[config.mk]
export PLATFORM = ihp-sg13g2
export DESIGN_NAME = eda_regional_extrema_flat
export DESIGN_NICKNAME = d
export VERILOG_FILES = /design/src/rtl/eda_regional_extrema_if.sv /design/src/rtl/eda_regional_extrema.sv /design/src/flat_wrapper.sv
export SDC_FILE = /design/constraint.sdc
export NUM_CORES = 1
export LEC_CHECK = 0
export ABC_AREA = 1
export CAP_MARGIN = 40
export CORE_ASPECT_RATIO = 0.5
export CORE_MARGIN = 35
export CORE_UTILIZATION = 45
export DETAILED_ROUTE_END_ITERATION = 16
export DONT_BUFFER_PORTS = 1
export MAX_ROUTING_LAYER = Metal4
export SLEW_MARGIN = 20
export SYNTH_ARGS = -nofsm -noshare
export SYNTH_HDL_FRONTEND = slang
export SYNTH_SLANG_ARGS = --single-unit
[constraint.sdc]
create_clock -name clk -period 4.3 [get_ports clk]
set_input_delay 0 -clock clk [delete_from_list [all_inputs] [get_ports clk]]
set_output_delay 0 -clock clk [all_outputs]
set_load 0.005 [all_outputs]
[src/rtl/eda_regional_extrema_if.sv]
// Host-side bus of the regional-extremum engine: image load, run control and mask readback.
interface eda_regional_extrema_if #(
  parameter int ADDR_WIDTH  = 6,
  parameter int PIXEL_WIDTH = 8
);
  logic                   write_en;
  logic [ADDR_WIDTH-1:0]  wr_addr;
  logic [PIXEL_WIDTH-1:0] pixel_in;
  logic                   start;
  logic                   find_min;
  logic                   conn8;
  logic [ADDR_WIDTH-1:0]  rd_addr;
  logic                   mask_out;
  logic                   busy;
  logic                   done;

  modport master (
    output write_en, wr_addr, pixel_in, start, find_min, conn8, rd_addr,
    input  mask_out, busy, done
  );

  modport slave (
    input  write_en, wr_addr, pixel_in, start, find_min, conn8, rd_addr,
    output mask_out, busy, done
  );
endinterface

[src/rtl/eda_regional_extrema.sv]
// Regional max/min mask engine: scans every pixel, and when a neighbour beats it, floods the
// whole equal-valued plateau out of the mask using an explicit stack.
module eda_regional_extrema #(
  parameter int M           = 6,
  parameter int N           = 6,
  parameter int PIXEL_WIDTH = 8,
  parameter int ADDR_WIDTH  = $clog2(M*N)
) (
  input logic             clk,
  input logic             reset_n,
  eda_regional_extrema_if.slave bus
);

  localparam int CELLS    = M * N;
  localparam int SP_WIDTH = $clog2(CELLS + 1);
  localparam logic [ADDR_WIDTH-1:0] LAST_ADDR = ADDR_WIDTH'(CELLS - 1);
  localparam logic [ADDR_WIDTH:0]   CELLS_X   = (ADDR_WIDTH+1)'(CELLS);
  localparam logic [SP_WIDTH-1:0]   DEPTH     = SP_WIDTH'(CELLS);

  typedef enum logic [2:0] {IDLE, INIT, SCAN, POP, NB, DONE} state_t;
  state_t state, state_next;

  logic [PIXEL_WIDTH-1:0] image [CELLS];
  logic [ADDR_WIDTH-1:0]  stack [CELLS];
  logic [CELLS-1:0]       mask;
  logic [SP_WIDTH-1:0]    sp;
  logic [ADDR_WIDTH-1:0]  p, p_next, r, center, q, clr_addr, push_data;
  logic [2:0]             k, k_next, k_last;
  logic                   find_min_q, conn8_q, mask_out_q, busy, rd_ok;
  logic                   q_valid, q_beats, q_equal;
  logic                   set_all, latch_mode, clr_en, push, pop, advance;
  logic [PIXEL_WIDTH-1:0] pix_c, pix_q;
  int                     crow, ccol, drow, dcol, nrow, ncol;

  assign busy   = (state == INIT) || (state == SCAN) || (state == POP) || (state == NB);
  assign k_last = conn8_q ? 3'd7 : 3'd3;
  assign rd_ok  = {1'b0, bus.rd_addr} < CELLS_X;

  // Slot k of the current centre (p while scanning, r while flooding) in visiting order.
  always_comb begin
    center = (state == NB) ? r : p;
    crow   = int'(center) / N;
    ccol   = int'(center) % N;
    drow   = 0;
    dcol   = 0;
    case (k)
      3'd0:    drow = -1;
      3'd1:    dcol = -1;
      3'd2:    dcol = 1;
      3'd3:    drow = 1;
      3'd4:    begin drow = -1; dcol = -1; end
      3'd5:    begin drow = -1; dcol = 1;  end
      3'd6:    begin drow = 1;  dcol = -1; end
      default: begin drow = 1;  dcol = 1;  end
    endcase
    nrow    = crow + drow;
    ncol    = ccol + dcol;
    q_valid = (nrow >= 0) && (nrow < M) && (ncol >= 0) && (ncol < N);
    q       = q_valid ? ADDR_WIDTH'(nrow * N + ncol) : '0;
    pix_c   = image[center];
    pix_q   = image[q];
    q_beats = find_min_q ? (pix_q < pix_c) : (pix_q > pix_c);
    q_equal = (pix_q == pix_c);
  end

  always_ff @(posedge clk or negedge reset_n) begin
    if (!reset_n) state <= IDLE;
    else          state <= state_next;
  end

  always_comb begin
    state_next = state;
    set_all    = 1'b0;
    latch_mode = 1'b0;
    clr_en     = 1'b0;
    clr_addr   = p;
    push       = 1'b0;
    push_data  = p;
    pop        = 1'b0;
    advance    = 1'b0;
    k_next     = k;
    p_next     = p;
    case (state)
      IDLE, DONE: begin
        state_next = IDLE;
        if (bus.start) begin
          latch_mode = 1'b1;
          state_next = INIT;
        end
      end
      INIT: begin
        set_all    = 1'b1;
        p_next     = '0;
        k_next     = '0;
        state_next = SCAN;
      end
      SCAN: begin
        if (!mask[p]) begin
          advance = 1'b1;
        end else if (q_valid && q_beats) begin
          clr_en     = 1'b1;
          push       = 1'b1;
          k_next     = '0;
          state_next = POP;
        end else if (k == k_last) begin
          k_next  = '0;
          advance = 1'b1;
        end else begin
          k_next = k + 3'd1;
        end
      end
      POP: begin
        pop        = 1'b1;
        k_next     = '0;
        state_next = NB;
      end
      NB: begin
        if (q_valid && mask[q] && q_equal) begin
          clr_en    = 1'b1;
          clr_addr  = q;
          push      = 1'b1;
          push_data = q;
        end
        if (k == k_last) begin
          k_next = '0;
          if ((sp != '0) || push) state_next = POP;
          else                    advance    = 1'b1;
        end else begin
          k_next = k + 3'd1;
        end
      end
      default: state_next = IDLE;
    endcase
    if (advance) begin
      if (p == LAST_ADDR) begin
        state_next = DONE;
      end else begin
        p_next     = p + 1'b1;
        state_next = SCAN;
      end
    end
  end

  always_ff @(posedge clk or negedge reset_n) begin
    if (!reset_n) begin
      mask       <= '0;
      sp         <= '0;
      p          <= '0;
      k          <= '0;
      r          <= '0;
      find_min_q <= 1'b0;
      conn8_q    <= 1'b0;
      mask_out_q <= 1'b0;
    end else begin
      if (latch_mode) begin
        find_min_q <= bus.find_min;
        conn8_q    <= bus.conn8;
      end
      if (set_all)     mask           <= '1;
      else if (clr_en) mask[clr_addr] <= 1'b0;
      if (push)        sp <= sp + 1'b1;
      else if (pop)    sp <= sp - 1'b1;
      if (pop)         r  <= stack[ADDR_WIDTH'(sp - 1'b1)];
      p          <= p_next;
      k          <= k_next;
      mask_out_q <= rd_ok ? mask[bus.rd_addr] : 1'b0;
    end
  end

  // Image and stack contents are plain storage and need no reset.
  always_ff @(posedge clk) begin
    if (bus.write_en && !busy && ({1'b0, bus.wr_addr} < CELLS_X))
      image[bus.wr_addr] <= bus.pixel_in;
    if (push)
      stack[ADDR_WIDTH'(sp)] <= push_data;
  end

  assert property (@(posedge clk) disable iff (!reset_n) push |-> (sp < DEPTH));

  assign bus.busy     = busy;
  assign bus.done     = (state == DONE);
  assign bus.mask_out = busy ? 1'b0 : mask_out_q;

endmodule
[src/flat_wrapper.sv]
// flat-port wrapper written by rule: the top's interface ports become plain ports
module eda_regional_extrema_flat 
#(
  parameter int M           = 6,
  parameter int N           = 6,
  parameter int PIXEL_WIDTH = 8,
  parameter int ADDR_WIDTH  = $clog2(M*N)
)
  (clk, reset_n, bus_write_en, bus_wr_addr, bus_pixel_in, bus_start, bus_find_min, bus_conn8, bus_rd_addr, bus_mask_out, bus_busy, bus_done);
  eda_regional_extrema_if #(.ADDR_WIDTH(ADDR_WIDTH), .PIXEL_WIDTH(PIXEL_WIDTH)) bus_i ();
  input logic clk;
  input logic reset_n;
  input wire logic [$bits(bus_i.write_en)-1:0] bus_write_en;
  input wire logic [$bits(bus_i.wr_addr)-1:0] bus_wr_addr;
  input wire logic [$bits(bus_i.pixel_in)-1:0] bus_pixel_in;
  input wire logic [$bits(bus_i.start)-1:0] bus_start;
  input wire logic [$bits(bus_i.find_min)-1:0] bus_find_min;
  input wire logic [$bits(bus_i.conn8)-1:0] bus_conn8;
  input wire logic [$bits(bus_i.rd_addr)-1:0] bus_rd_addr;
  output wire logic [$bits(bus_i.mask_out)-1:0] bus_mask_out;
  output wire logic [$bits(bus_i.busy)-1:0] bus_busy;
  output wire logic [$bits(bus_i.done)-1:0] bus_done;
  assign bus_i.write_en = bus_write_en;
  assign bus_i.wr_addr = bus_wr_addr;
  assign bus_i.pixel_in = bus_pixel_in;
  assign bus_i.start = bus_start;
  assign bus_i.find_min = bus_find_min;
  assign bus_i.conn8 = bus_conn8;
  assign bus_i.rd_addr = bus_rd_addr;
  assign bus_mask_out = bus_i.mask_out;
  assign bus_busy = bus_i.busy;
  assign bus_done = bus_i.done;
  eda_regional_extrema #(.M(M), .N(N), .PIXEL_WIDTH(PIXEL_WIDTH), .ADDR_WIDTH(ADDR_WIDTH)) u_core (.clk(clk), .reset_n(reset_n), .bus(bus_i));
endmodule
[ihp-sg13g2_excerpts/config.mk]
# Excerpt of ihp-sg13g2/config.mk
# The design's config.mk overrides what is set with ?=.
export DONT_USE_CELLS += \
sg13g2_lgcp_1 \
sg13g2_sighold \
sg13g2_slgcp_1 \
sg13g2_dfrbp_2
export MIN_ROUTING_LAYER    ?= Metal2
export MAX_ROUTING_LAYER    ?= Metal5
[ihp-sg13g2_excerpts/tech.lef]
# Excerpt of ihp-sg13g2/lef/sg13g2_tech.lef
LAYER Metal1
  TYPE ROUTING ;
  DIRECTION HORIZONTAL ;
  PITCH 0.42 ;
  WIDTH 0.16 ;
END Metal1
LAYER Metal2
  TYPE ROUTING ;
  DIRECTION VERTICAL ;
  PITCH 0.48 ;
  WIDTH 0.20 ;
END Metal2
LAYER Metal3
  TYPE ROUTING ;
  DIRECTION HORIZONTAL ;
  PITCH 0.42 ;
  WIDTH 0.20 ;
END Metal3
LAYER Metal4
  TYPE ROUTING ;
  DIRECTION VERTICAL ;
  PITCH 0.48 ;
  WIDTH 0.20 ;
END Metal4
LAYER Metal5
  TYPE ROUTING ;
  DIRECTION HORIZONTAL ;
  PITCH 0.42 ;
  WIDTH 0.20 ;
END Metal5
# Excerpt of ihp-sg13g2/lef/sg13g2_stdcell.lef
SITE CoreSite
  CLASS CORE ;
  SIZE 0.48 BY 3.78 ;
END CoreSite
[ihp-sg13g2_excerpts/setRC.tcl]
# Excerpt of ihp-sg13g2/setRC.tcl
# Resistance in kohm and capacitance in pF, per um of wire. Final timing uses extracted values instead.
set_layer_rc -layer Metal2 -resistance 2.53519E-03 -capacitance 1.69121E-04
set_layer_rc -layer Metal3 -resistance 1.54329E-03 -capacitance 1.82832E-04
set_layer_rc -layer Metal4 -resistance 6.31424E-04 -capacitance 1.66454E-04
set_layer_rc -layer Metal5 -resistance 6.84051E-04 -capacitance 8.57431E-05
set_wire_rc -signal -resistance 2.07259E-03 -capacitance 1.73072E-04
set_wire_rc -clock -resistance 2.48603E-03 -capacitance 1.44812E-04
[ihp-sg13g2_excerpts/cells.lib]
/* Parts of the Liberty data used for synthesis and timing (excerpt, values as in the source).
   Cells: for some kinds of gate, the type with the most instances after synthesis (run 1). Some
   cells of the worst setup path after synthesis (run 1) are included. Some of that path's arcs have
   their delay table, in full. The other tables are samples, cut to their first index points.
   Everything else is left out. */
/* ihp-sg13g2/lib/sg13g2_stdcell_typ_1p20V_25C.lib */
library (sg13g2_stdcell_typ_1p20V_25C) {
  delay_model : table_lookup;
  capacitive_load_unit (1,pf);
  leakage_power_unit : "1pW";
  time_unit : "1ns";
  voltage_unit : "1V";
  input_threshold_pct_fall : 50;
  input_threshold_pct_rise : 50;
  nom_temperature : 25;
  nom_voltage : 1.2;
  output_threshold_pct_fall : 50;
  output_threshold_pct_rise : 50;
  slew_lower_threshold_pct_fall : 20;
  slew_lower_threshold_pct_rise : 20;
  slew_upper_threshold_pct_fall : 80;
  slew_upper_threshold_pct_rise : 80;
  operating_conditions (sg13g2_stdcell_typ_1p20V_25C) {
    process : 1;
    temperature : 25;
    voltage : 1.2;
  }
  power_lut_template (POWER_7x7ds1) {
    variable_1 : input_transition_time;
    variable_2 : total_output_net_capacitance;
  }
  lu_table_template (TIMING_DELAY_7x7ds1) {
    variable_1 : input_net_transition;
    variable_2 : total_output_net_capacitance;
  }
  power_lut_template (passive_POWER_7x1ds1) {
    variable_1 : input_transition_time;
  }
  cell (sg13g2_a21oi_1) {
    area : 9.072;
    cell_leakage_power : 114.477;
    pin (Y) {
      direction : "output";
      function : "!((A1*A2)+B1)";
    }
    pin (A1) {
      direction : "input";
      capacitance : 0.00301392;
    }
    pin (A2) {
      direction : "input";
      capacitance : 0.00304949;
    }
    pin (B1) {
      direction : "input";
      capacitance : 0.00287829;
    }
  }
  cell (sg13g2_dfrbpq_1) {
    area : 48.9888;
    cell_leakage_power : 510.516;
    pin (Q) {
      direction : "output";
      function : "IQ";
    }
    pin (CLK) {
      direction : "input";
      capacitance : 0.00276968;
      internal_power () {
        rise_power (passive_POWER_7x1ds1) {
          index_1 ("0.0186, 0.0966");
          values ( \
            "0.0110468, 0.0106605" \
          );
        }
      }
    }
    pin (D) {
      direction : "input";
      capacitance : 0.00141962;
    }
    pin (RESET_B) {
      direction : "input";
      capacitance : 0.00508666;
    }
    ff (IQ,IQN) {
      clear : "RESET_B'";
      clocked_on : "CLK";
      next_state : "D";
    }
  }
  cell (sg13g2_nand2_1) {
    area : 7.2576;
    cell_leakage_power : 81.2456;
    pin (Y) {
      direction : "output";
      function : "!(A*B)";
    }
    pin (A) {
      direction : "input";
      capacitance : 0.00288593;
    }
    pin (B) {
      direction : "input";
      capacitance : 0.00297812;
    }
  }
  cell (sg13g2_nand2_2) {
    area : 10.8864;
    pin (Y) {
      direction : "output";
      function : "!(A*B)";
      timing () {
        related_pin : "A";
        timing_sense : negative_unate;
        timing_type : combinational;
        cell_fall (TIMING_DELAY_7x7ds1) {
          index_1 ("0.0186, 0.0966, 0.174, 0.3294, 0.6408, 1.263, 2.5074");
          index_2 ("0.001, 0.0468, 0.078, 0.1296, 0.216, 0.36, 0.6");
          values ( \
            "0.027759, 0.128487, 0.194985, 0.3049, 0.488909, 0.795165, 1.30555", \
            "0.0486642, 0.169885, 0.237191, 0.347275, 0.531201, 0.837848, 1.34838", \
            "0.0604594, 0.205843, 0.277278, 0.388975, 0.572965, 0.879277, 1.39052", \
            "0.0763355, 0.262417, 0.345925, 0.467489, 0.655471, 0.962134, 1.4726", \
            "0.099341, 0.346731, 0.452737, 0.598365, 0.809961, 1.12933, 1.64114", \
            "0.131764, 0.467953, 0.607116, 0.796369, 1.05556, 1.42464, 1.97195", \
            "0.178595, 0.631576, 0.82412, 1.07624, 1.41814, 1.88283, 2.53313" \
          );
        }
      }
    }
    pin (A) {
      direction : "input";
      capacitance : 0.00559162;
    }
    pin (B) {
      direction : "input";
      capacitance : 0.00571313;
    }
  }
  cell (sg13g2_nor3_2) {
    area : 16.3296;
    pin (Y) {
      direction : "output";
      function : "!(A+B+C)";
      timing () {
        related_pin : "C";
        timing_sense : negative_unate;
        timing_type : combinational;
        cell_rise (TIMING_DELAY_7x7ds1) {
          index_1 ("0.0186, 0.0966, 0.174, 0.3294, 0.6408, 1.263, 2.5074");
          index_2 ("0.001, 0.0468, 0.078, 0.1296, 0.216, 0.36, 0.6");
          values ( \
            "0.0462979, 0.253526, 0.390759, 0.617562, 0.997037, 1.62928, 2.68308", \
            "0.0695274, 0.282839, 0.420789, 0.648393, 1.02916, 1.66096, 2.71514", \
            "0.0837911, 0.313448, 0.451341, 0.678827, 1.05892, 1.69223, 2.74592", \
            "0.103388, 0.372808, 0.514885, 0.74282, 1.1224, 1.75539, 2.80949", \
            "0.131708, 0.469908, 0.631673, 0.872589, 1.25616, 1.88833, 2.94145", \
            "0.171893, 0.606864, 0.806901, 1.08925, 1.50625, 2.1514, 3.20189", \
            "0.229713, 0.794729, 1.05377, 1.40776, 1.91268, 2.63493, 3.73142" \
          );
        }
      }
    }
    pin (A) {
      direction : "input";
      capacitance : 0.00575969;
    }
    pin (B) {
      direction : "input";
      capacitance : 0.0057518;
    }
    pin (C) {
      direction : "input";
      capacitance : 0.00557185;
    }
  }
  cell (sg13g2_o21ai_1) {
    area : 9.072;
    cell_leakage_power : 126.64;
    pin (Y) {
      direction : "output";
      function : "!((A1+A2)*B1)";
      internal_power () {
        related_pin : "B1";
        rise_power (POWER_7x7ds1) {
          index_1 ("0.0186, 0.0966");
          index_2 ("0.001, 0.0234");
          values ( \
            "0.00172614, 0.00224959", \
            "0.00156982, 0.00200902" \
          );
        }
      }
    }
    pin (A1) {
      direction : "input";
      capacitance : 0.00337155;
    }
    pin (A2) {
      direction : "input";
      capacitance : 0.0033406;
    }
    pin (B1) {
      direction : "input";
      capacitance : 0.00320963;
    }
  }
}
The excerpt's cells in the synthesized netlist (run 1)
{ "synth_cell_usage": {"columns": ["cell_type", "count", "total_area_um2"], "rows": [
  ["o21ai_1", 745, 6758.6],
  ["nand2_1", 731, 5305.3],
  ["dfrbpq_1", 567, 27776.6],
  ["a21oi_1", 451, 4091.5],
  ["nand2_2", 55, 598.8],
  ["nor3_2", 10, 163.3],
  ["types not in the excerpt (33)", 1517, 14382.3],
  ["total", 4076, 59076.4]
]} }

Slew, load and delay along the worst setup path after synthesis (run 1)
No wires, ideal clock.
{ "synth_launch": {"kind": "flip-flop to flip-flop", "launch_clk_at_ns": 0.0000} }
{ "synth_path_arcs": {"columns": ["cell_type", "pins", "edges", "in_slew_ns", "fanout", "load_cap_pF", "arc_delay_ns"], "rows": [
  ["dfrbpq_1", "CLK to Q", "rise to fall", 0.0000, 1, 0.0084, 0.1635],
  ["buf_8", "A to X", "fall to fall", 0.0358, 4, 0.0175, 0.0771],
  ["nor2_2", "A to Y", "fall to rise", 0.0228, 5, 0.0176, 0.0905],
  ["nand2_2", "A to Y", "rise to fall", 0.0901, 1, 0.0084, 0.0663],
  ["buf_8", "A to X", "fall to fall", 0.0497, 9, 0.0315, 0.0887],
  ["nand2_2", "A to Y", "fall to rise", 0.0283, 1, 0.0057, 0.0298],
  ["nand2_2", "A to Y", "rise to fall", 0.0268, 1, 0.0036, 0.0357],
  ["buf_4", "A to X", "fall to fall", 0.0259, 6, 0.0199, 0.0791],
  ["nor2_2", "B to Y", "fall to rise", 0.0304, 3, 0.0146, 0.0767],
  ["nand2_2", "A to Y", "rise to fall", 0.0798, 4, 0.0137, 0.0765],
  ["nand2_2", "A to Y", "fall to rise", 0.0620, 2, 0.0144, 0.0540],
  ["nand2_1", "A to Y", "rise to fall", 0.0560, 2, 0.0084, 0.0750],
  ["[22 not listed]", null, null, null, null, null, null],
  ["nand3b_1", "C to Y", "rise to fall", 0.0478, 2, 0.0083, 0.1146],
  ["nor2_2", "B to Y", "fall to rise", 0.0961, 2, 0.0079, 0.0767],
  ["nand2_2", "A to Y", "rise to fall", 0.0636, 4, 0.0173, 0.0798],
  ["buf_8", "A to X", "fall to fall", 0.0797, 10, 0.0303, 0.1026],
  ["o21ai_1", "A2 to Y", "fall to rise", 0.0288, 1, 0.0039, 0.0826],
  ["buf_4", "A to X", "rise to rise", 0.0761, 4, 0.0202, 0.1175],
  ["inv_2", "A to Y", "rise to fall", 0.0395, 2, 0.0094, 0.0332],
  ["buf_4", "A to X", "fall to fall", 0.0240, 10, 0.0318, 0.0864],
  ["nor3_2", "C to Y", "fall to rise", 0.0389, 1, 0.0039, 0.0654],
  ["buf_4", "A to X", "rise to rise", 0.0730, 8, 0.0248, 0.1196],
  ["nand3_1", "B to Y", "rise to fall", 0.0436, 1, 0.0027, 0.0723],
  ["a21o_1", "A1 to X", "fall to fall", 0.0608, 1, 0.0014, 0.1094]
]} }
{ "synth_capture": {"arrival_time_ns": 3.6611, "required_ns": 4.1811, "path_slack_ns": 0.5200} }

==> results.txt, run 1 <==
The area fraction in compound gates after synthesis is 0.215, and the x dimension of the die is 582 µm. The number of antenna repair diodes came out at 0. The logs give 141000 µm for the final wirelength and 0 for the number of antenna violations at the first check in global routing. The congestion estimate from routability-driven global placement came to 0.676. The run finished, with violations left. Data required time at the worst endpoint: 4.51 ns. On the critical path, the stage with the largest delay is an instance of sg13g2_nand3_1. The multiplexer share of the synthesized area is 0.000307. The logs give 0 for the final number of hold-violating endpoints and 5014 for the count of nets after finishing.

For the maximum clock rate, the log shows 220 MHz. Setup violations remaining at the end of the flow were counted as 262. For the number of pins exceeding their max-slew limit in the final report, the log shows 0. By instance count, the cell type seen most on the critical path is sg13g2_nand2_1. TritonCTS built the clock tree. In the final layout, flip-flops and latches occupy 27800 µm². For the sequential area share after synthesis, the log shows 0.470.

The tools report the cell at the root of the clock tree as sg13g2_buf_16. Summing over every cut layer, the via total after detailed routing is 31200. The run gives 30400 as the number of global-route vias before repair. Top flip-flop cell by instance count after synthesis: sg13g2_dfrbpq_1.

The remaining max-slew budget at the tightest pin came out at 0.642. Dividing the detail-routed wire length by the instance count gives 28.3 µm. Once placement finished, the instance area stood at 64100 µm². The share of Yosys cell area claimed by the top area cell type was 0.470. The worst register-to-register path has a depth of 49. Detailed placement ended at an HPWL of 107000 µm. For this run the aggregate overflow at the end of global routing stands at 0. Final total negative setup slack: -33.82 ns. The first-pass GRT wire length is 212000 µm, and the cell row count is 67.

sg13g2_dfrbpq_1 takes more of the synthesized area than any other cell. The maximum count of clock buffers along a single path was 3; the cell area after synthesis was 59100 µm². The tools report the pin count of the biggest net entering global routing as 64. The worst hold path belongs to the class in2reg.

At the pin with the least slew margin, the transition time is 0.898 ns. The family with the most delay on the worst path is simple AND/OR/NAND/NOR gates. Register bit total from synthesis: 567. The area of the placeable core was 130000 µm²; the parity-gate share of the synthesized area counting xor and xnor cells was 0.00418. The number of clock buffers added by TritonCTS is 88.

The tools report the starting density of the core as 0.455. Clock-pin slew was measured on the worst setup and hold paths at 0.02 ns. The post-synthesis area per instance is 14.5 µm².

The total clock sinks was 567. For the setup clock skew after layout, the log shows 0.0192 ns. After synthesis, the netlist uses 39 different library cells.

The number of stages on the worst hold path is 5, and the worst slack on hold paths is 0.0896 ns. The ratio of final minimum period to clock period works out to 1.06. The number of buffers inserted by port buffering was 0; the area of all placed cells without fillers was 70800 µm². The floorplan step defined a die boundary enclosing 190000 µm². The floorplan step set the die height to 326 µm.

Across all register-to-register paths, the minimum setup slack is -0.26 ns. The global-route total usage across every layer is 0.127. Dividing the detail-routed via count by the number of cells gives 6.24.

The number of max-cap violations is 0, and the insertion delay of the later-clocked pin in the worst-skew pair is 0.35 ns. The worst setup path is launched from a register. Together, buffers and inverters on the worst path number 14. The final reports fail on fanout limit, setup timing.

The main combinational cell family by area after synthesis was compound AO/OA/AOI/OAI gates. The gate count of the mapped netlist is 4076. Counting instances in the post-synthesis netlist gives the leading cell types as 745 x sg13g2_o21ai_1, 731 x sg13g2_nand2_1, 567 x sg13g2_dfrbpq_1. The filler cells instantiated in the layout total 7293.

The largest driver fanout on the critical path was 8; the first-iteration detailed-routing DRC count was 1984. Count of yosys warnings during synthesis: 1. 29 I/O pins were placed. The arrival time at the worst endpoint was 4.76 ns; the maximum cell stage delay along the critical path was 0.23 ns.

The run gives 0 as the count of unresolved DRC violations after routing. The tools report the max-fanout violation count as 1. The number of cells on the critical path is 49, and the area added between synthesis and finish is 19.9%.

For the area used by multi-input combinational logic, the log shows 25500 µm². Once detail routing completed, the nets flagged for antenna violations numbered 0. The type of the setup path with the least slack was reg2reg.

The least setup slack across all paths after layout was -0.255 ns; the final critical path time including I/O delays and setup was 4.56 ns. The fraction of the core area covered by cells at the end of the flow is 0.546. The tools report the inserted tap cell count as 0.

Sorting the synthesized cells by area gives the leading types as sg13g2_dfrbpq_1 47%, sg13g2_o21ai_1 11%, sg13g2_nand2_1 9.0%. Setup repair after global routing could not meet its margin everywhere. The clock tree synthesis step divided the H-tree into 4 levels. Before antenna repair, the detailed router went through 5 iterations. The worst setup path is captured at a register. The share of cells above drive strength 1 works out to 0.127. The fraction of the mapped netlist area in simple logic gates works out to 0.201. The most common cell in the netlist was sg13g2_o21ai_1.
## layout make-up
cell class,count,share of cell area
flip-flops and latches,567,0.392
multi-input cells,2822,0.360
repair buffers,716,0.110
clock buffers,97,0.0621
tie cells,504,0.0517
inverters,289,0.0238
clock inverters,1,0.0000769
## worst paths after layout
path | end | start
setup reg to reg | u_core.stack[26][0]$_DFFE_PP_ | u_core.state[1]$_DFFE_PN0P_
max in group asynchronous | u_core.r[5]$_DFFE_PN0P_ | reset_n
setup / recovery | u_core.stack[26][0]$_DFFE_PP_ | u_core.state[1]$_DFFE_PN0P_
hold / removal | u_core.image[11][3]$_DFFE_PP_ | bus_wr_addr[3]
min in group asynchronous | u_core.mask[33]$_DFFE_PN0P_ | reset_n
hold reg to reg | u_core.image[3][0]$_DFFE_PP_ | u_core.image[3][0]$_DFFE_PP_
## repair_timing
action,4_1_cts,5_1_grt
hold buffers,29,0
setup buffers,51,31
endpoints found under the hold margin,149,0
endpoints found under the setup margin,261,270
pin swaps,57,62
resized for setup,62,182
gates cloned,0,0
## state kept, by name, summed over array words and instances (netlist names)
name               cells
u_core.k               3
u_core.find_min_q      1
u_core.p               6
u_core.mask_out_q      1
u_core.state           3
u_core.image         288
u_core.mask           36
u_core.conn8_q         1
u_core.r               6
u_core.sp              6
u_core.stack         216
## cells by family after synthesis
kind of cell,Yosys count
and+or+nand+nor,1451
buffers and inverters,686
DFF,567
xor gates and xnor gates,17
muxes,1
other,1
AOI/OAI and AO/OA,1353
## worst reg2reg max path: cells and delay by family (launching register included)
kind,cells,stage delay (ns)
DFF,1,0.18
buffers and inverters,14,1.49
and+or+nand+nor,31,2.39
AOI/OAI and AO/OA,4,0.40
## through the flow
stage	setup WS (ns)	instances
finish	-0.255	4996
global route	-0.552	4996
CTS	-0.0671	4959
detailed placement	-0.273	4781
global placement	-0.296	4781
floorplan	0.520	4579
## layer usage
layer	track usage	routed length, µm	up-vias
Metal1	-	-	15500
Metal2	0.215	68200	14400
Metal3	0.153	63200	1301
Metal4	0.00679	9830	0
Metal5	-	0	-
## layout by cell type (no fill, tap or decap), types with 101 or more instances in the layout
| cell | Yosys | layout |
|---|---|---|
| sg13g2_nand2_1 | 731 | 696 |
| sg13g2_nor2_1 | 159 | 105 |
| sg13g2_inv_1 | 265 | 263 |
| sg13g2_nand3_1 | 320 | 320 |
| sg13g2_o21ai_1 | 745 | 745 |
| sg13g2_buf_16 | 11 | 101 |
| sg13g2_dfrbpq_1 | 567 | 564 |
| sg13g2_buf_1 | 245 | 432 |
| sg13g2_a22oi_1 | 109 | 109 |
| sg13g2_a21oi_1 | 451 | 407 |
| sg13g2_tiehi | 1 | 504 |
Power of run 1 is left out: the tool's default activity adds up to more than one toggle a clock period on the data nets, which glitch-free logic cannot reach.
==> run 2: changes to the inputs <==
- SETUP_SLACK_MARGIN: default -> 0.05
==> results.txt, run 2 (synthesized netlist as in run 1, its figures left out) <==
The flow ran to the end, but the final reports show violations. The checks that failed: fanout limit, setup timing. Setup repair after global routing could not meet its margin everywhere. The tools report the number of max-cap violations as 0. The count of nets left with antenna violations once routing finished came out at 0. On the worst path, the slowest cell contributes a delay of 0.21 ns. The HPWL after detailed placement came out at 107000 µm. Critical-path cell with the highest stage delay: sg13g2_o21ai_1. Metal2 is the most crowded layer. The starting density of the core came out at 0.455.

On the critical path the largest part of the delay comes from simple AND/OR/NAND/NOR gates. Leaving out fill and tap cells, the most frequent cells in the layout are 745 x sg13g2_o21ai_1, 680 x sg13g2_nand2_1, 564 x sg13g2_dfrbpq_1. The clock tree synthesis step divided the H-tree into 4 levels. The routing usage on Metal2 was 0.218. The critical path startpoint category was a register.

The number of buffers created by CTS came out at 88. The register with the most flip-flops in the layout has 288 of them. The logs give 5025 for the non-filler instance count after layout and 218 MHz for the maximum clock rate. At the end of the flow, the number of nets in the layout was 5043. Dividing the detail-routed via count by the number of cells gives 6.25. The number of antenna diodes in the final layout is 0. The global-route track usage on Metal4 was 0.00683; the slew at the pin closest to its max-slew limit was 0.849 ns. In the final layout, the registers with the most flip-flops are u_core.image: 288 flops, u_core.stack: 216 flops, u_core.mask: 36 flops. The final critical path time including I/O delays and setup was 4.59 ns; the clock edge transition at the registers on the reported setup and hold paths was 0.03 ns.

The logs give 25700 µm² for the area used by multi-input combinational logic and 0.661 for the remaining max-slew budget at the tightest pin. The core region is 130000 µm². The share of cells above drive strength 1 was 0.141; the number of global-route vias before repair was 30400. Max-fanout violation count: 1. I/O pin count: 29.

The pin count of the biggest net entering global routing came out at 64. The congestion estimate from routability-driven global placement came to 0.676. In this run the worst path has a maximum fanout of 7. STA classifies the critical path endpoint as a register. The pre-antenna-repair detailed-routing pass consisted of 5 iterations. The run gives 27800 µm² as the combined flip-flop and latch cell area. Ranked by flip-flop count, first place goes to u_core.image.

The tools report the number of setup violations in the final report as 254. For this run the aggregate overflow at the end of global routing stands at 0. The maximum count of clock buffers along a single path came out at 3. The logs give 213000 µm for the first-pass GRT wire length and 4.51 ns for the data required time at the worst endpoint.

The path category of the worst min-delay check was in2reg. The final number of hold-violating endpoints is 0, and the number of antenna violations at the first check in global routing is 0. The area of the die came out at 190000 µm².

The tools report the Metal3 routing resource usage after global routing as 0.153. The total clock sinks came out at 567. TritonCTS built the clock tree. For this run, design rule violations remaining after detail routing come to 0. After routing the design area is 72300 µm². Ratio of final minimum period to clock period: 1.07. The tools report the cell at the root of the clock tree as sg13g2_buf_16.

Library cell appearing most often on the critical path: sg13g2_nand2_2. Fill cells in the final layout number 7178. The detailed router placed 31400 vias in this run.

The critical path contains buffers and inverters numbering 12 combined. The run gives 67 as the cell row count. The run gives -0.285 ns as the least setup slack across all paths after layout. The average detailed-routed wire length per instance was 28.3 µm; the insertion delay of the later-clocked pin in the worst-skew pair was 0.35 ns.

X dimension of the die: 582 µm. The tools report the first-iteration detailed-routing DRC count as 2068. The type of the setup path with the least slack is reg2reg. After detailed placement, the total cell area comes to 64100 µm². From synthesis to final layout, the design area changed by 22.3%.

The flow inserted 0 tap cells. Once placement completed, the tool counted placed cells totaling 4781. In this run the tool buffered the top-level ports with 0 buffer cells. Data arrives at the worst endpoint at 4.80 ns.

From bottom edge to top edge, the die measures 326 µm. The setup clock skew after layout was 0.0150 ns. The library cell used most frequently in the layout, excluding fill and tap cells, is sg13g2_o21ai_1. The number of pins exceeding their max-slew limit in the final report is 0, and the global-route total usage across every layer is 0.128. The routed design has 142000 µm of wire.
==> run 2: cell count changes in the layout (fill, tap and decap cells not counted), moves of 3 or more <==
cell | before | now
sg13g2_a21oi_1 | 407 | 394
sg13g2_a21oi_2 | 48 | 61
sg13g2_buf_1 | 432 | 441
sg13g2_buf_16 | 101 | 120
sg13g2_buf_2 | 93 | 82
sg13g2_buf_4 | 61 | 50
sg13g2_buf_8 | 97 | 120
sg13g2_nand2_1 | 696 | 680
sg13g2_nand2_2 | 90 | 106
sg13g2_nor2_1 | 105 | 84
sg13g2_nor2_2 | 84 | 105
sg13g2_nor3_1 | 35 | 32
sg13g2_nor3_2 | 18 | 21
==> run 2: path summary, 6_finish.rpt <==
check,depth (start not counted),slack [ns],end,startpoint
worst max register to register,49,-0.29,u_core.mask[12]$_DFFE_PN0P_,u_core.state[0]$_DFFE_PN0P_
worst min-delay path,5,0.09,u_core.image[11][3]$_DFFE_PP_,bus_wr_addr[3]
worst max-delay path,49,-0.29,u_core.mask[12]$_DFFE_PN0P_,u_core.state[0]$_DFFE_PN0P_
worst min register to register,2,0.28,u_core.image[3][0]$_DFFE_PP_,u_core.image[3][0]$_DFFE_PP_
max in group asynchronous,4,3.36,u_core.r[5]$_DFFE_PN0P_,reset_n
min in group asynchronous,2,0.40,u_core.mask[33]$_DFFE_PN0P_,reset_n
==> run 2: layout make-up <==
| cell class | count | share of cell area |
|---|---|---|
| clock buffers | 97 | 0.0609 |
| flip-flops and latches | 567 | 0.384 |
| multi-input cells | 2822 | 0.356 |
| repair buffers | 745 | 0.125 |
| tie cells | 504 | 0.0506 |
| inverters | 289 | 0.0238 |
| clock inverters | 1 | 0.0000753 |
==> run 2: what timing repair did <==
item | 4_1_cts | 5_1_grt
setup buffers | 65 | 44
gates cloned | 0 | 0
resized for setup | 187 | 202
pin swaps | 82 | 104
hold buffers | 29 | 0
endpoints found under the hold margin | 149 | 0
endpoints found under the setup margin | 266 | 270
==> run 2: per-layer routing <==
metal   vias to the layer above  wire [µm]
Metal1                    15500          -
Metal2                    14500      69200
Metal3                     1316      63400
Metal4                        0       9560
Metal5                        -          0
==> run 2: worst reg2reg max path, delay by kind of cell (launching register included) <==
family                 cells  stage delay [ns]
and+or+nand+nor           36             2.95
AOI/OAI and AO/OA          1             0.21
DFF                        1             0.19
buffers and inverters     12             1.09
==> run 2: per-stage QoR <==
stage | setup TNS, ns | hold WS, ns | util | setup slack (ns)
6_report | -39.05 | 0.0902 | 0.557 | -0.285
2_1_floorplan | 0 | 0.0970 | - | 0.520
3_5_place_dp | -52.67 | 0.120 | 0.494 | -0.273
4_1_cts | -1.63 | 0.0140 | 0.543 | -0.0520
3_3_place_gp | -57.21 | 0.119 | 0.494 | -0.296
5_1_grt | -118.99 | 0.0470 | 0.557 | -0.590
Power of run 2 is left out for the same reason.
==> run 3: changes to the inputs <==
- CORE_UTILIZATION: 45 -> 27
- SLEW_MARGIN: 20 -> 30
==> results.txt, run 3 (synthesized netlist as in run 1, its figures left out) <==
Share of cells above drive strength 1: 0.143. Number of stages on the worst hold path: 4. Destination of the worst hold path: u_core.state[0]$_DFFE_PN0P_. TritonCTS built the clock tree. The starting density of the core is 0.275, and the length in cells of the worst reg-to-reg path is 47.

The tools report the first-iteration detailed-routing DRC count as 2076. After legalization and detailed placement, the total HPWL measured 108000 µm. The number of iterations in the first detailed-routing pass is 5. Counting tap cells, the placed design contains a total of 4846 instances.

The clock edge transition at the registers on the reported setup and hold paths works out to 0.02 ns. For this run, the post-layout net count is 5078. The area of the die came out at 293000 µm². In this run the critical register-to-register path is launched from u_core.state[0]$_DFFE_PN0P_. The slew at the pin closest to its max-slew limit was 0.737 ns. The cell at the root of the clock tree is sg13g2_buf_16.

In this design, the stage delay of the slowest critical-path cell is 0.19 ns. The first-pass GRT wire length is 210000 µm, and the least setup slack across all paths after layout is -0.252 ns. Maximum count of clock buffers along a single path: 3. Setup repair after global routing could not meet its margin everywhere. The run gives 5060 as the non-filler instance count after layout. Across all hold checks on the routed design, the worst slack comes to 0.0499 ns. In this run the core area contains 86 standard-cell rows. Final number of hold-violating endpoints: 0. The checks that failed: fanout limit, setup timing. The number of antenna violations at the first check in global routing is 1, and the maximum level of the CTS H-tree is 4. In the routed layout, each cell is associated on average with a via count of 6.10. The run finished, with violations left. Setup clock skew after layout: 0.0184 ns. Beginning of the worst hold path: bus_start.

The ratio of final minimum period to clock period came out at 1.06. Entering global routing, the biggest net connects 64 pins. For the global-route total usage across every layer, the log shows 0.0823. The remaining max-slew budget at the tightest pin is 0.706. The count of buffers added on input and output ports is 0. STA puts the critical path data arrival time at 4.75 ns.

The total cell area at the placement stage came out at 64300 µm². Number of pins exceeding their max-slew limit in the final report: 0. Fraction of the core area covered by cells at the end of the flow: 0.335. The register with the most flip-flops in the layout has 288 of them. The worst register-to-register path has a setup slack of -0.25 ns. The register with the most flip-flops is u_core.image.

For the worst-skew pair, the clock arrives at the later sink with an insertion delay of 0.35 ns. In the final layout, the registers with the most flip-flops are u_core.image: 288 flops, u_core.stack: 216 flops, u_core.mask: 36 flops. The run gives 72100 µm² as the area of all placed cells without fillers. The tools report the number of setup violations in the final report as 256.

The I/O pin count was 29; the largest driver fanout on the critical path was 8. The number of clock buffers added by TritonCTS is 88. STA puts the critical path data required time at 4.50 ns. The tools report the number of antenna repair diodes as 0. The tools report the maximum clock rate as 220 MHz.

After detailed routing, the Metal4 layer carries 7300 µm of wire. The worst setup path is captured at a register. The final critical path time including I/O delays and setup came out at 4.55 ns.

The number of max-cap violations is 0. Via total after detailed routing: 30900. In the final routing, the length of wire on Metal2 measures 70400 µm. Once detail routing completed, the nets flagged for antenna violations numbered 0. The area of the placeable core was 215000 µm². The routed length on Metal3 is 64800 µm. The number of global-route vias before repair is 30000. The floorplan step set the die width to 732 µm.

The average detailed-routed wire length per instance was 28.2 µm. Most common cell after layout, fill and taps aside: sg13g2_o21ai_1. The worst setup path is of the reg2reg kind.

Destination of the worst register-to-register timing path: u_core.stack[6][1]$_DFFE_PP_. Clock tree synthesis found a total of 567 sinks. The run gives 1 as the max-fanout violation count. Routability-driven placement finished with a final weighted congestion of 0.596. Among all stages on the critical path, the largest delay is contributed by sg13g2_dfrbpq_2.

The total overflow left after global routing is 0. Across the placement rows, the number of tap cells is 0. After detailed routing, the total wire length is 143000 µm.

The area added between synthesis and finish is 22.0%. Leaving out fill and tap cells, the most frequent cells in the layout are 745 x sg13g2_o21ai_1, 684 x sg13g2_nand2_1, 565 x sg13g2_dfrbpq_1. Path category of the worst min-delay check: in2reg.

The count of unresolved DRC violations after routing is 0, and the die height is 401 µm. The top routing layer in use was Metal4. The worst setup path is launched from a register.
[run 3: routing by layer]
layer,up-vias,track usage
Metal5,-,-
Metal4,0,0.00173
Metal3,1019,0.101
Metal2,14200,0.140
Metal1,15600,-
[run 3: area by class of cell]
class                      instances  area [µm²]
clock buffer                      97        4400
fill                           14000      143000
sequential                       567       27800
inverter                         289        1700
timing repair buffer             780        8670
multi-input combinational       2822       25900
clock inverter                     1        5.44
tie                              504        3660
[run 3: worst max path at each step]
stage / startpoint / endpoint / depth (start not counted)
after floorplan: u_core.state[0]$_DFFE_PN0P_ / u_core.mask[13]$_DFFE_PN0P_ / 45
after detailed placement: u_core.state[2]$_DFFE_PN0P_ / u_core.mask[28]$_DFFE_PN0P_ / 42
after global placement: u_core.state[2]$_DFFE_PN0P_ / u_core.mask[28]$_DFFE_PN0P_ / 43
after global routing: u_core.state[0]$_DFFE_PN0P_ / u_core.stack[6][1]$_DFFE_PP_ / 45
final: u_core.state[0]$_DFFE_PN0P_ / u_core.stack[6][1]$_DFFE_PP_ / 47
after CTS: u_core.state[0]$_DFFE_PN0P_ / u_core.stack[6][0]$_DFFE_PP_ / 45
[run 3: repair_timing]
action,in CTS,in global routing
endpoints found under the setup margin,266,270
gates resized for setup,37,368
endpoints found under the hold margin,122,0
setup buffers,12,69
hold buffers,29,0
pin swaps,23,108
[run 3: per-stage QoR]
| stage | worst slack (ns) | TNS (ns) |
|---|---|---|
| finish | -0.252 | -43.40 |
| global route | -0.583 | -125.52 |
| CTS | -0.0403 | -0.230 |
| detailed placement | -0.301 | -47.30 |
| global placement | -0.238 | -33.55 |
| floorplan | 0.520 | 0 |
[run 3: critical path: cells and delay by family, from the launching register on]
kind                   cells  cell delay, ns
AO/OA/AOI/OAI              4            0.36
buffers and inverters     15            1.45
AND/OR/NAND/NOR           28            2.38
flip-flops                 1            0.19
Power of run 3 is left out for the same reason.
